`config.mk`:
```
export PLATFORM = asap7
export DESIGN_NAME = mem_port_arbiter
export DESIGN_NICKNAME = d
export VERILOG_FILES = /design/src/rtl/mem_port_arbiter_pkg.sv /design/src/rtl/mem_port_arbiter_tag_pipe.sv /design/src/rtl/mem_port_arbiter.sv
export SDC_FILE = /design/constraint.sdc
export NUM_CORES = 1
export LEC_CHECK = 0
export BUFFER_PORTS_ARGS = -buffer_cell BUFx4_ASAP7_75t_R
export CAP_MARGIN = 15
export CORE_MARGIN = 0.75
export CORE_UTILIZATION = 28
export CORNER = TC
export CTS_CLUSTER_SIZE = 30
export DETAILED_ROUTE_END_ITERATION = 8
export PLACE_DENSITY = 0.95
export SYNTH_ARGS = -nofsm -noshare
export SYNTH_HDL_FRONTEND = slang
export SYNTH_SLANG_ARGS = --single-unit
```
`constraint.sdc`:
```
# times in ps, capacitances in fF
create_clock -name clk -period 320 [get_ports clk]
set_input_delay 48 -clock clk [delete_from_list [all_inputs] [get_ports clk]]
set_output_delay 48 -clock clk [all_outputs]
set_load 2 [all_outputs]
```
`src/rtl/mem_port_arbiter_pkg.sv`:
```
// ============================================================================
// mem_port_arbiter_pkg : shared owner/tag types for the memory port arbiter
// Revision: 1.0
// ============================================================================
`default_nettype none

package mem_port_arbiter_pkg;

  typedef enum logic {
    OWN_I = 1'b0,
    OWN_D = 1'b1
  } owner_e;

  typedef struct packed {
    logic   valid;
    owner_e owner;
  } tag_t;

  localparam tag_t TAG_NONE = '{valid: 1'b0, owner: OWN_I};

endpackage

`default_nettype wire

```
`src/rtl/mem_port_arbiter_tag_pipe.sv`:
```
// ============================================================================
// arb_tag_pipe : MEM_LAT-deep {valid, owner} shift pipe with fetch-tag clear
// Revision: 1.0
// ============================================================================
`default_nettype none

module arb_tag_pipe
  import mem_port_arbiter_pkg::*;
#(
  parameter int MEM_LAT = 2
) (
  input  logic clk,
  input  logic reset,
  input  tag_t push_tag,
  input  logic clear_i,
  output tag_t head
);

  tag_t stage_q [MEM_LAT];
  tag_t stage_d [MEM_LAT];

  // Fetch tags are dropped as they shift so a flush kills every I read in flight.
  always_comb begin
    stage_d[0] = push_tag;
    for (int k = 1; k < MEM_LAT; k++) begin
      stage_d[k] = stage_q[k-1];
      if (clear_i && stage_q[k-1].owner == OWN_I) begin
        stage_d[k].valid = 1'b0;
      end
    end
  end

  always_ff @(posedge clk) begin
    if (!reset) begin
      for (int k = 0; k < MEM_LAT; k++) begin
        stage_q[k] <= TAG_NONE;
      end
    end else begin
      stage_q <= stage_d;
    end
  end

  assign head = stage_q[MEM_LAT-1];

endmodule

`default_nettype wire

```
`src/rtl/mem_port_arbiter.sv`:
```
// ============================================================================
// mem_port_arbiter : shares one pipelined memory port between fetch and data
// Revision: 1.0
// ============================================================================
`default_nettype none

module mem_port_arbiter
  import mem_port_arbiter_pkg::*;
#(
  parameter int ADDR_W     = 32,
  parameter int DATA_W     = 32,
  parameter int MEM_LAT    = 2,
  parameter int STARVE_MAX = 4
) (
  input  logic                clk,
  input  logic                reset,
  input  logic                i_req,
  input  logic [ADDR_W-1:0]   i_addr,
  input  logic                i_flush,
  output logic                i_gnt,
  output logic                i_rvalid,
  output logic [DATA_W-1:0]   i_rdata,
  input  logic                d_req,
  input  logic [ADDR_W-1:0]   d_addr,
  input  logic [DATA_W-1:0]   d_wdata,
  input  logic [DATA_W/8-1:0] d_byteen,
  output logic                d_gnt,
  output logic                d_rvalid,
  output logic [DATA_W-1:0]   d_rdata,
  output logic                mem_en,
  output logic [ADDR_W-1:0]   mem_addr,
  output logic [DATA_W-1:0]   mem_wdata,
  output logic [DATA_W/8-1:0] mem_byteen,
  input  logic [DATA_W-1:0]   mem_rdata
);

  localparam int STARVE_W = $clog2(STARVE_MAX + 1);
  localparam logic [STARVE_W-1:0] STARVE_LIMIT = STARVE_W'(STARVE_MAX);

  logic [STARVE_W-1:0] starve_q, starve_d;
  logic                i_win;
  tag_t                push_tag;
  tag_t                head;

  always_comb begin
    // D normally wins; a starved fetch takes one grant unless it is being flushed.
    i_win      = i_req && !i_flush && (!d_req || starve_q == STARVE_LIMIT);
    i_gnt      = reset && i_win;
    d_gnt      = reset && d_req && !i_win;
    mem_en     = i_gnt | d_gnt;
    mem_addr   = '0;
    mem_wdata  = '0;
    mem_byteen = '0;
    push_tag   = TAG_NONE;
    if (d_gnt) begin
      mem_addr   = d_addr;
      mem_wdata  = d_wdata;
      mem_byteen = d_byteen;
      if (d_byteen == '0) begin
        push_tag = '{valid: 1'b1, owner: OWN_D};
      end
    end else if (i_gnt) begin
      mem_addr = i_addr;
      push_tag = '{valid: 1'b1, owner: OWN_I};
    end
    starve_d = starve_q;
    if (!i_req || i_gnt) begin
      starve_d = '0;
    end else if (starve_q != STARVE_LIMIT) begin
      starve_d = starve_q + STARVE_W'(1);
    end
  end

  always_ff @(posedge clk) begin
    if (!reset) begin
      starve_q <= '0;
    end else begin
      starve_q <= starve_d;
    end
  end

  arb_tag_pipe #(
    .MEM_LAT (MEM_LAT)
  ) u_tag_pipe (
    .clk      (clk),
    .reset    (reset),
    .push_tag (push_tag),
    .clear_i  (i_flush),
    .head     (head)
  );

  assign i_rvalid = reset && head.valid && head.owner == OWN_I && !i_flush;
  assign d_rvalid = reset && head.valid && head.owner == OWN_D;
  assign i_rdata  = mem_rdata;
  assign d_rdata  = mem_rdata;

endmodule

`default_nettype wire
```
# After elaboration in Yosys (flattened, before gate mapping)
# Cells that the tools add are included.
[classes] add_sub_neg=1 n_eq_ne=2 n_mux=7 bitwise=4 reduce_logical=19
[ops] op="32-bit two-way mux" count=3
[ops] op="1-bit logical AND" count=10
[ops] op="2-bit two-way mux" count=3
[ops] op="1-bit logical NOT" count=4
[ops] op="4-bit logical NOT" count=1
[ops] op="4-bit two-way mux" count=1
[ops] op="2-bit OR reduction" count=2
[ops] op="3-bit by 1-bit adder with 3-bit output, second input constant" count=1
[ops] op="3-bit == test, second input constant" count=1
[ops] op="3-bit != test, second input constant" count=1
[ops] op="1-bit inverter" count=3
[ops] op="1-bit logical OR" count=2
[ops] op="1-bit bitwise OR" count=1
[totals] register_bits=7

# Longest topological paths before layout
# Gate-level depths: netlist of the first run.
[depth] ltp_word=6 mapped_depth=5 mapped_depth_nobuf=4

# Hierarchy
# Synthesis of the first run repeated with hierarchy kept, for this count alone.
[hier_totals] cells_unflattened=184 area_unflattened_um2=18.837
[modules_own_cells] mod="mem_port_arbiter" instances=1 cells_per_inst=171 area_per_inst_um2=16.942
[modules_own_cells] mod="arb_tag_pipe" instances=1 cells_per_inst=13 area_per_inst_um2=1.895

# Least setup slack after synthesis of the first run
# Ideal clock, no wire load.
[synth_timing] kind="flip-flop to output port" startpoint="register starve_q[0]" endpoint="output port mem_addr[29]" t_arrival_ps=210.8 t_required_ps=272.0 path_slack_ps=61.2 path_stages_with_launch=6 path_buffers=1 path_cell_list="DFFHQNx1 -> INVx1 -> OR3x1 -> OA21x2 -> BUFx6f -> AO32x1"
[synth_between] elab_chain_len=6 elab_cells_between_ends=8 classes_between="eq/ne: 1; mux: 2; reduce/logical: 5"
[synth_rtl] item="from (decl)" line="mem_port_arbiter.sv:40" source="logic [STARVE_W-1:0] starve_q, starve_d;"
[synth_rtl] item="from (signal assigned)" line="mem_port_arbiter.sv:78" source="starve_q <= starve_d;"
[synth_rtl] item="3-bit == test *" line="mem_port_arbiter.sv:47" source="i_win = i_req && !i_flush && (!d_req || starve_q == STARVE_LIMIT);"
[synth_rtl] item="1-bit logical OR *" line="mem_port_arbiter.sv:47"
[synth_rtl] item="1-bit logical AND *" line="mem_port_arbiter.sv:47"
[synth_rtl] item="1-bit logical AND or 1-bit logical NOT (tied branches)" line="mem_port_arbiter.sv:48, mem_port_arbiter.sv:49"
[synth_rtl] item="32-bit two-way mux or 1-bit logical AND (tied branches)" line="mem_port_arbiter.sv:62, mem_port_arbiter.sv:49"
[synth_rtl] item="32-bit two-way mux *" line="mem_port_arbiter.sv:55" source="if (d_gnt) begin"
[synth_rtl] item="to (decl)" line="mem_port_arbiter.sv:31" source="output logic [ADDR_W-1:0] mem_addr,"
# Mark *: on every way between the ends. The rest lies on a longest branch, timed or not.

# Final worst setup path of the first run
[layout_timing] startpoint="register starve_q[1]" endpoint="output port mem_addr[10]"
# The elaborated chain is that of the path after synthesis.

==> metrics.cfg, run 1 <==
[sta]
worstMarginPinSlew_ps=93.2
skew_ps=1.41
slew_headroom=0.709
period_needed_ps=321
max_freq_mhz=3120
hold_viol=0
fin_setup_tns_ps=-1.50
setup_slack_ps=-0.617
slew_violations=0
setup_viol=3
rsz0062_at_grt=true
period_share=1.00

[drt]
vias_per_cell=6.21
drc_errors=0
wl_um=663
postRouteAntennaNets=0
wl_per_cell_um=1.87
vias=2200
dr.pass1.iters=4
wl_m3_um=278
drtIter0Drc=61
wl_m4_um=99
m2Wirelength_um=198

[cells_and_area]
nFillCells=302
mostFrequentLayoutCells=BUFx4, AND2x2, AO32x1
finalNetCount=434
drive_above_1_share=0.797
antenna_cells=0
synthToLayoutAreaGrowth_pct=86.6
final_common_cell=BUFx4

[setup_path]
endpoint_kind=output port
cp_max_fo=12
path_class=flop to output port
worstPathRequired_ps=272
worstPathArrival_ps=273
critPathLaunchType=flop
startpoint=starve_q[1]
r2r-start=starve_q[1]

[power_and_ir_drop]
ir_drop_mv=1.12
leakage_nw=38.6
finalPower_mw=0.137
powerDensity_nw_per_um2=4160

[outcome]
violations=setup timing
outcome=finished, violations left

[clocking]
cts.sinks=7
ctsHtreeMaxLevel=1
clock_path_buffers=2
cts_root_buffer=BUFx2
clk_latency_ps=37
clk_pin_slew_ps=15
cts_tree=built
cts_buffers=3

[die]
coreArea_sq_um=61.7
io_pins=274
die_x_um=9.44
start_util=0.286
die_area_sq_um=89.1
die_h_um=9.44
num_rows=29

[global_route]
grt_usage=0.0859
grt_pass1_wl_um=997
grt.overflow.total=0
grt_pass1_vias=2230
grt_max_degree=47

[synthesis]
synth-seq-cells=7
synth_nets=321
synth-async-reset-ratio=0
synthesis.area_sq_um=17.6
yosys_warnings=1
synth-seq-area-share=0.116
syn_inst=184
synth-main-ff-cell=DFFHQNx1
synth.distinct_cells=21
synth_area_per_cell_sq_um=0.0959

[placement]
dpl.hpwl_um=555
place_ws_ps=22.2
io_buffers=177
place_congestion=0.571

[min_path]
hold_path.class=input pin to flop
min-delay-start=i_req

[flow_run]
drv_cap=0

state kept, by name, summed over array words and instances (netlist names):
name	flops
starve_q	3
u_tag_pipe.head	2
u_tag_pipe.stage_d	1
u_tag_pipe.stage_q	1
final cells by class:
class | instances | area [sq um] | area share
Timing Repair Buffer | 186 | 19.3 | 0.587
Clock buffer | 4 | 0.292 | 0.00886
Tap cell | 58 | 1.69 | 0.0514
Multi-Input combinational cell | 91 | 9.21 | 0.280
Inverter | 8 | 0.365 | 0.0111
Sequential cell | 7 | 2.04 | 0.0620
logic make-up (layout without fill, tap and decap cells):
group / Yosys count / count (layout) / share of synthesized area
compound gates: 40 / 40 / 0.260
buf+inv: 86 / 198 / 0.362
flops: 7 / 7 / 0.116
xor+xnor: 1 / 1 / 0.00909
simple gates: 50 / 50 / 0.253
worst paths after layout:
| check | to | slack (ps) | cells after the start |
|---|---|---|---|
| hold reg to reg | u_tag_pipe.head[0] | 64 | 2 |
| hold / removal | starve_q[0] | 38 | 2 |
| setup reg to reg | u_tag_pipe.stage_d[0] | 109 | 5 |
| setup / recovery | mem_addr[10] | -0.6 | 6 |
worst max-delay path, cell delays in order, from the launching register on:
cell and delay (ps):
DFFHQNx1 58, INVx2 11, OR3x1 36, OA21x2 38
BUFx4f 30, AO32x1 32, BUFx4 28
cells in the mapped netlist, types with 2 or more instances:
cell type   n  area share
AND2x2     41        0.20
AND4x1      3       0.017
AO21x1      2      0.0099
AO32x1     32        0.21
BUFx2      71        0.29
BUFx3       3       0.015
BUFx6f      4       0.033
DFFHQNx1    7        0.12
INVx1       7       0.017
OA21x2      2       0.012
OR3x1       2      0.0099
per-layer routing:
layer | track usage | vias to the layer above | part of all wire
M1 | - | 809 | -
M2 | 0.158 | 973 | 0.30
M3 | 0.153 | 235 | 0.42
M4 | 0.0514 | 164 | 0.15
M5 | 0.0600 | 19 | 0.13
M6 | 0.00614 | 0 | 0.0045
M7 | 0 | - | 0
timing repair:
item	4_1_cts	5_1_grt
pin swaps	1	4
setup endpoints to repair	68	44
setup buffers	2	0
cloned	0	2
gates resized for setup	4	11
hold buffers	0	0
report_power, final:
part	switching [mW]	internal (mW)
clock	0.00976	0.0126
sequential	0.000294	0.0267
combinational	0.0280	0.0594
total	0.0381	0.0988
through the flow:
step	utilization	hold slack (ps)	std cells	instance area, sq um
finish	0.533	38.4	354	32.9
global route	0.533	38.7	354	32.9
CTS	0.528	38.4	352	32.6
detailed placement	0.517	64.8	346	31.9
global placement	0.517	63.8	346	31.9
floorplan	-	50.1	184	17.6
Power figures use the tool's default switching activity.
==> run 2, diff against run 1 <==
--- a/config.mk
+++ b/config.mk
@@ -12,7 +12,7 @@
 export CORNER = TC
 export CTS_CLUSTER_SIZE = 30
 export DETAILED_ROUTE_END_ITERATION = 8
-export PLACE_DENSITY = 0.95
+export PLACE_DENSITY = 0.84
 export SYNTH_ARGS = -nofsm -noshare
 export SYNTH_HDL_FRONTEND = slang
 export SYNTH_SLANG_ARGS = --single-unit
==> run 2 against run 1 <==
Effect of this change: the run still ends with setup timing unresolved; core utilization rose by 2.6 points; register-to-register slack barely moved; die area did not move; clock skew rose by 0.53 ps; final area rose by 4.9%; worst setup slack got worse by 2.1 ps; sequential cell count did not move; hold slack got worse by 0.58 ps; total power rose by 4.7%; sequential share of layout area fell by 0.29 points; sequential power barely moved; via count rose by 3.9%; critical endpoint is now mem_addr[11]; largest cell class unchanged; largest power group unchanged.
==> metrics.cfg, run 2 (synthesized netlist as in run 1, its figures left out) <==
[placement]
io_buffers=177  ; unchanged
dp_cells=347  ; +0.29%
dpl.hpwl_um=601  ; +8.4%
place_congestion=0.596  ; +4.4%
place_ws_ps=23.4  ; +1.15 ps

[die]
io_pins=274  ; unchanged
num_rows=29  ; unchanged
coreArea_sq_um=61.7  ; unchanged
start_util=0.286  ; unchanged
die_area_sq_um=89.1  ; unchanged
die_h_um=9.44  ; unchanged
die_x_um=9.44  ; unchanged

[sta]
setup_slack_ps=-2.75  ; -2.14 ps
slew_headroom=0.697  ; -0.0115
skew_ps=1.95  ; +0.534 ps
worstMarginPinSlew_ps=96.9  ; +3.69 ps
max_freq_mhz=3100  ; -0.66%
rsz0062_at_grt=true
period_share=1.01  ; +0.00668
setup_viol=46  ; +43
hold_viol=0  ; unchanged
fin_setup_tns_ps=-43.1  ; -41.6 ps
slew_violations=0  ; unchanged
period_needed_ps=323  ; +2.14 ps

[clocking]
clock_path_buffers=2  ; unchanged
cts_root_buffer=BUFx2
cts.sinks=7  ; unchanged
cts_tree=built
cts_hold_buf=0  ; unchanged
ctsHtreeMaxLevel=1  ; unchanged
clk_pin_slew_ps=16  ; about the same
clk_latency_ps=38  ; about the same
cts_buffers=3  ; unchanged

[global_route]
grt_pass1_wl_mm=1.06  ; +6.6%
grt_max_degree=47  ; unchanged
grt.overflow.total=0  ; unchanged
grt_pass1_vias=2266  ; +1.6%
grt_usage=0.0933  ; +0.00748

[drt]
wl_um=756  ; +14%
drtIter0Drc=45  ; -26%
vias_per_cell=6.28  ; +1.0%
dr.pass1.iters=4  ; unchanged
postRouteAntennaNets=0  ; unchanged
drc_errors=0  ; unchanged
wl_per_cell_um=2.08  ; +11%
vias=2285  ; +3.9%

[power_and_ir_drop]
leakage_nw=41.5  ; +7.4%
powerDensity_nw_per_um2=4150  ; -0.19%
p_sw_mw=0.0406  ; +6.7%
ir_drop_mv=0.887  ; -21%
power_switching_share=0.283  ; +0.00529
pwr-share-seq=0.189  ; -0.009
clockPowerShare=0.157  ; -0.006
finalPower_mw=0.143  ; +4.7%
comb_power_share=0.654  ; +0.015
p_int_mw=0.103  ; +3.9%

[cells_and_area]
synthToLayoutAreaGrowth_pct=95.8
final_common_cell=BUFx4
nFillCells=350  ; +16%
mostFrequentLayoutCells=BUFx4, AND2x2, AO32x1
seqCellArea_sq_um=2.04  ; unchanged
antenna_cells=0  ; unchanged
multi_input_area_sq_um=9.21  ; unchanged
drive_above_1_share=0.804  ; +0.00662
largest_reg_flops=3  ; unchanged
instances_no_fill=364  ; +2.8%
regMostFlops=starve_q
finalNetCount=444  ; +2.3%

[setup_path]
worstPathRequired_ps=272  ; about the same
worstRegToRegCells=6  ; +1
endpoint_kind=output port
r2r_slack_ps=107  ; about the same
worstPathArrival_ps=275  ; +2 ps
cp_max_fo=6  ; -6
path_class=flop to output port
r2r-start=starve_q[0]
reg2reg_to=u_tag_pipe.stage_d[0]
critPathLaunchType=flop

[outcome]
violations=setup timing
outcome=finished, violations left

[flow_run]
drv_cap=0  ; unchanged

[min_path]
hold_path.class=input pin to flop
min-delay-start=i_req
worstHoldPathCells=2  ; unchanged
holdPathEnd=starve_q[0]

-- run 2: cell types whose count changed in the layout (fill, tap and decap cells not counted), sizes merged --
cell | before | now
BUF | 190 | 200
-- run 2: repair_timing --
item                                    in CTS  in global routing
cloned                                       0                  6
endpoints found under the setup margin      68                 61
setup buffers                                2                  5
pin swaps                                    0                  5
resized for setup                            1                 46
-- run 2: critical path: stages (launching register included) --
cell,delay [ps]
DFFHQNx1,58
INVx2,10
OR3x1,36
OA21x2,36
BUFx6f,23
BUFx6f,19
AO32x1,32
BUFx4f,21
-- run 2: metrics by stage --
| step | instance area (sq um) | hold slack (ps) | utilization |
|---|---|---|---|
| 5_1_grt | 34.5 | 38.2 | 0.560 |
| 2_1_floorplan | 17.6 | 50.1 | - |
| 3_5_place_dp | 32.0 | 64.6 | 0.518 |
| 6_report | 34.5 | 37.8 | 0.560 |
| 3_3_place_gp | 32.0 | 64.0 | 0.518 |
| 4_1_cts | 32.5 | 38.1 | 0.526 |
-- run 2: per-layer routing --
metal | routed length, um | vias to the layer above | global-route usage
M1 | - | 829 | -
M4 | 121 | 171 | 0.0644
M3 | 303 | 240 | 0.160
M7 | 0 | - | 0
M6 | 9 | 0 | 0.0130
M2 | 227 | 1019 | 0.163
M5 | 94 | 26 | 0.0707
-- run 2: power by group through the flow --
stage	registers, mW	clock network, mW	logic, mW
after floorplan	0.0281	0	0.0504
after global placement	0.0279	0	0.0852
after detailed placement	0.0279	0	0.0858
after CTS	0.0271	0.0224	0.0866
after global routing	0.0271	0.0236	0.0972
final	0.0271	0.0225	0.0938
-- run 2: cell type report --
type / count / share of cell area
clock buffer: 4 / 0.00844
tap: 58 / 0.0490
timing repair buffer: 196 / 0.606
multi-input combinational: 91 / 0.267
sequential: 7 / 0.0591
inverter: 8 / 0.0106
-- run 2: worst max-delay path by stage --
stage	to	slack [ps]	cells past startpoint	startpoint
2_1_floorplan	mem_addr[29]	61	5	starve_q[0]
3_3_place_gp	mem_addr[23]	27	6	starve_q[1]
4_1_cts	mem_addr[17]	-4	6	starve_q[1]
3_5_place_dp	mem_addr[23]	23	6	starve_q[1]
6_report	mem_addr[11]	-3	7	starve_q[1]
5_1_grt	mem_addr[6]	-13	7	starve_q[1]
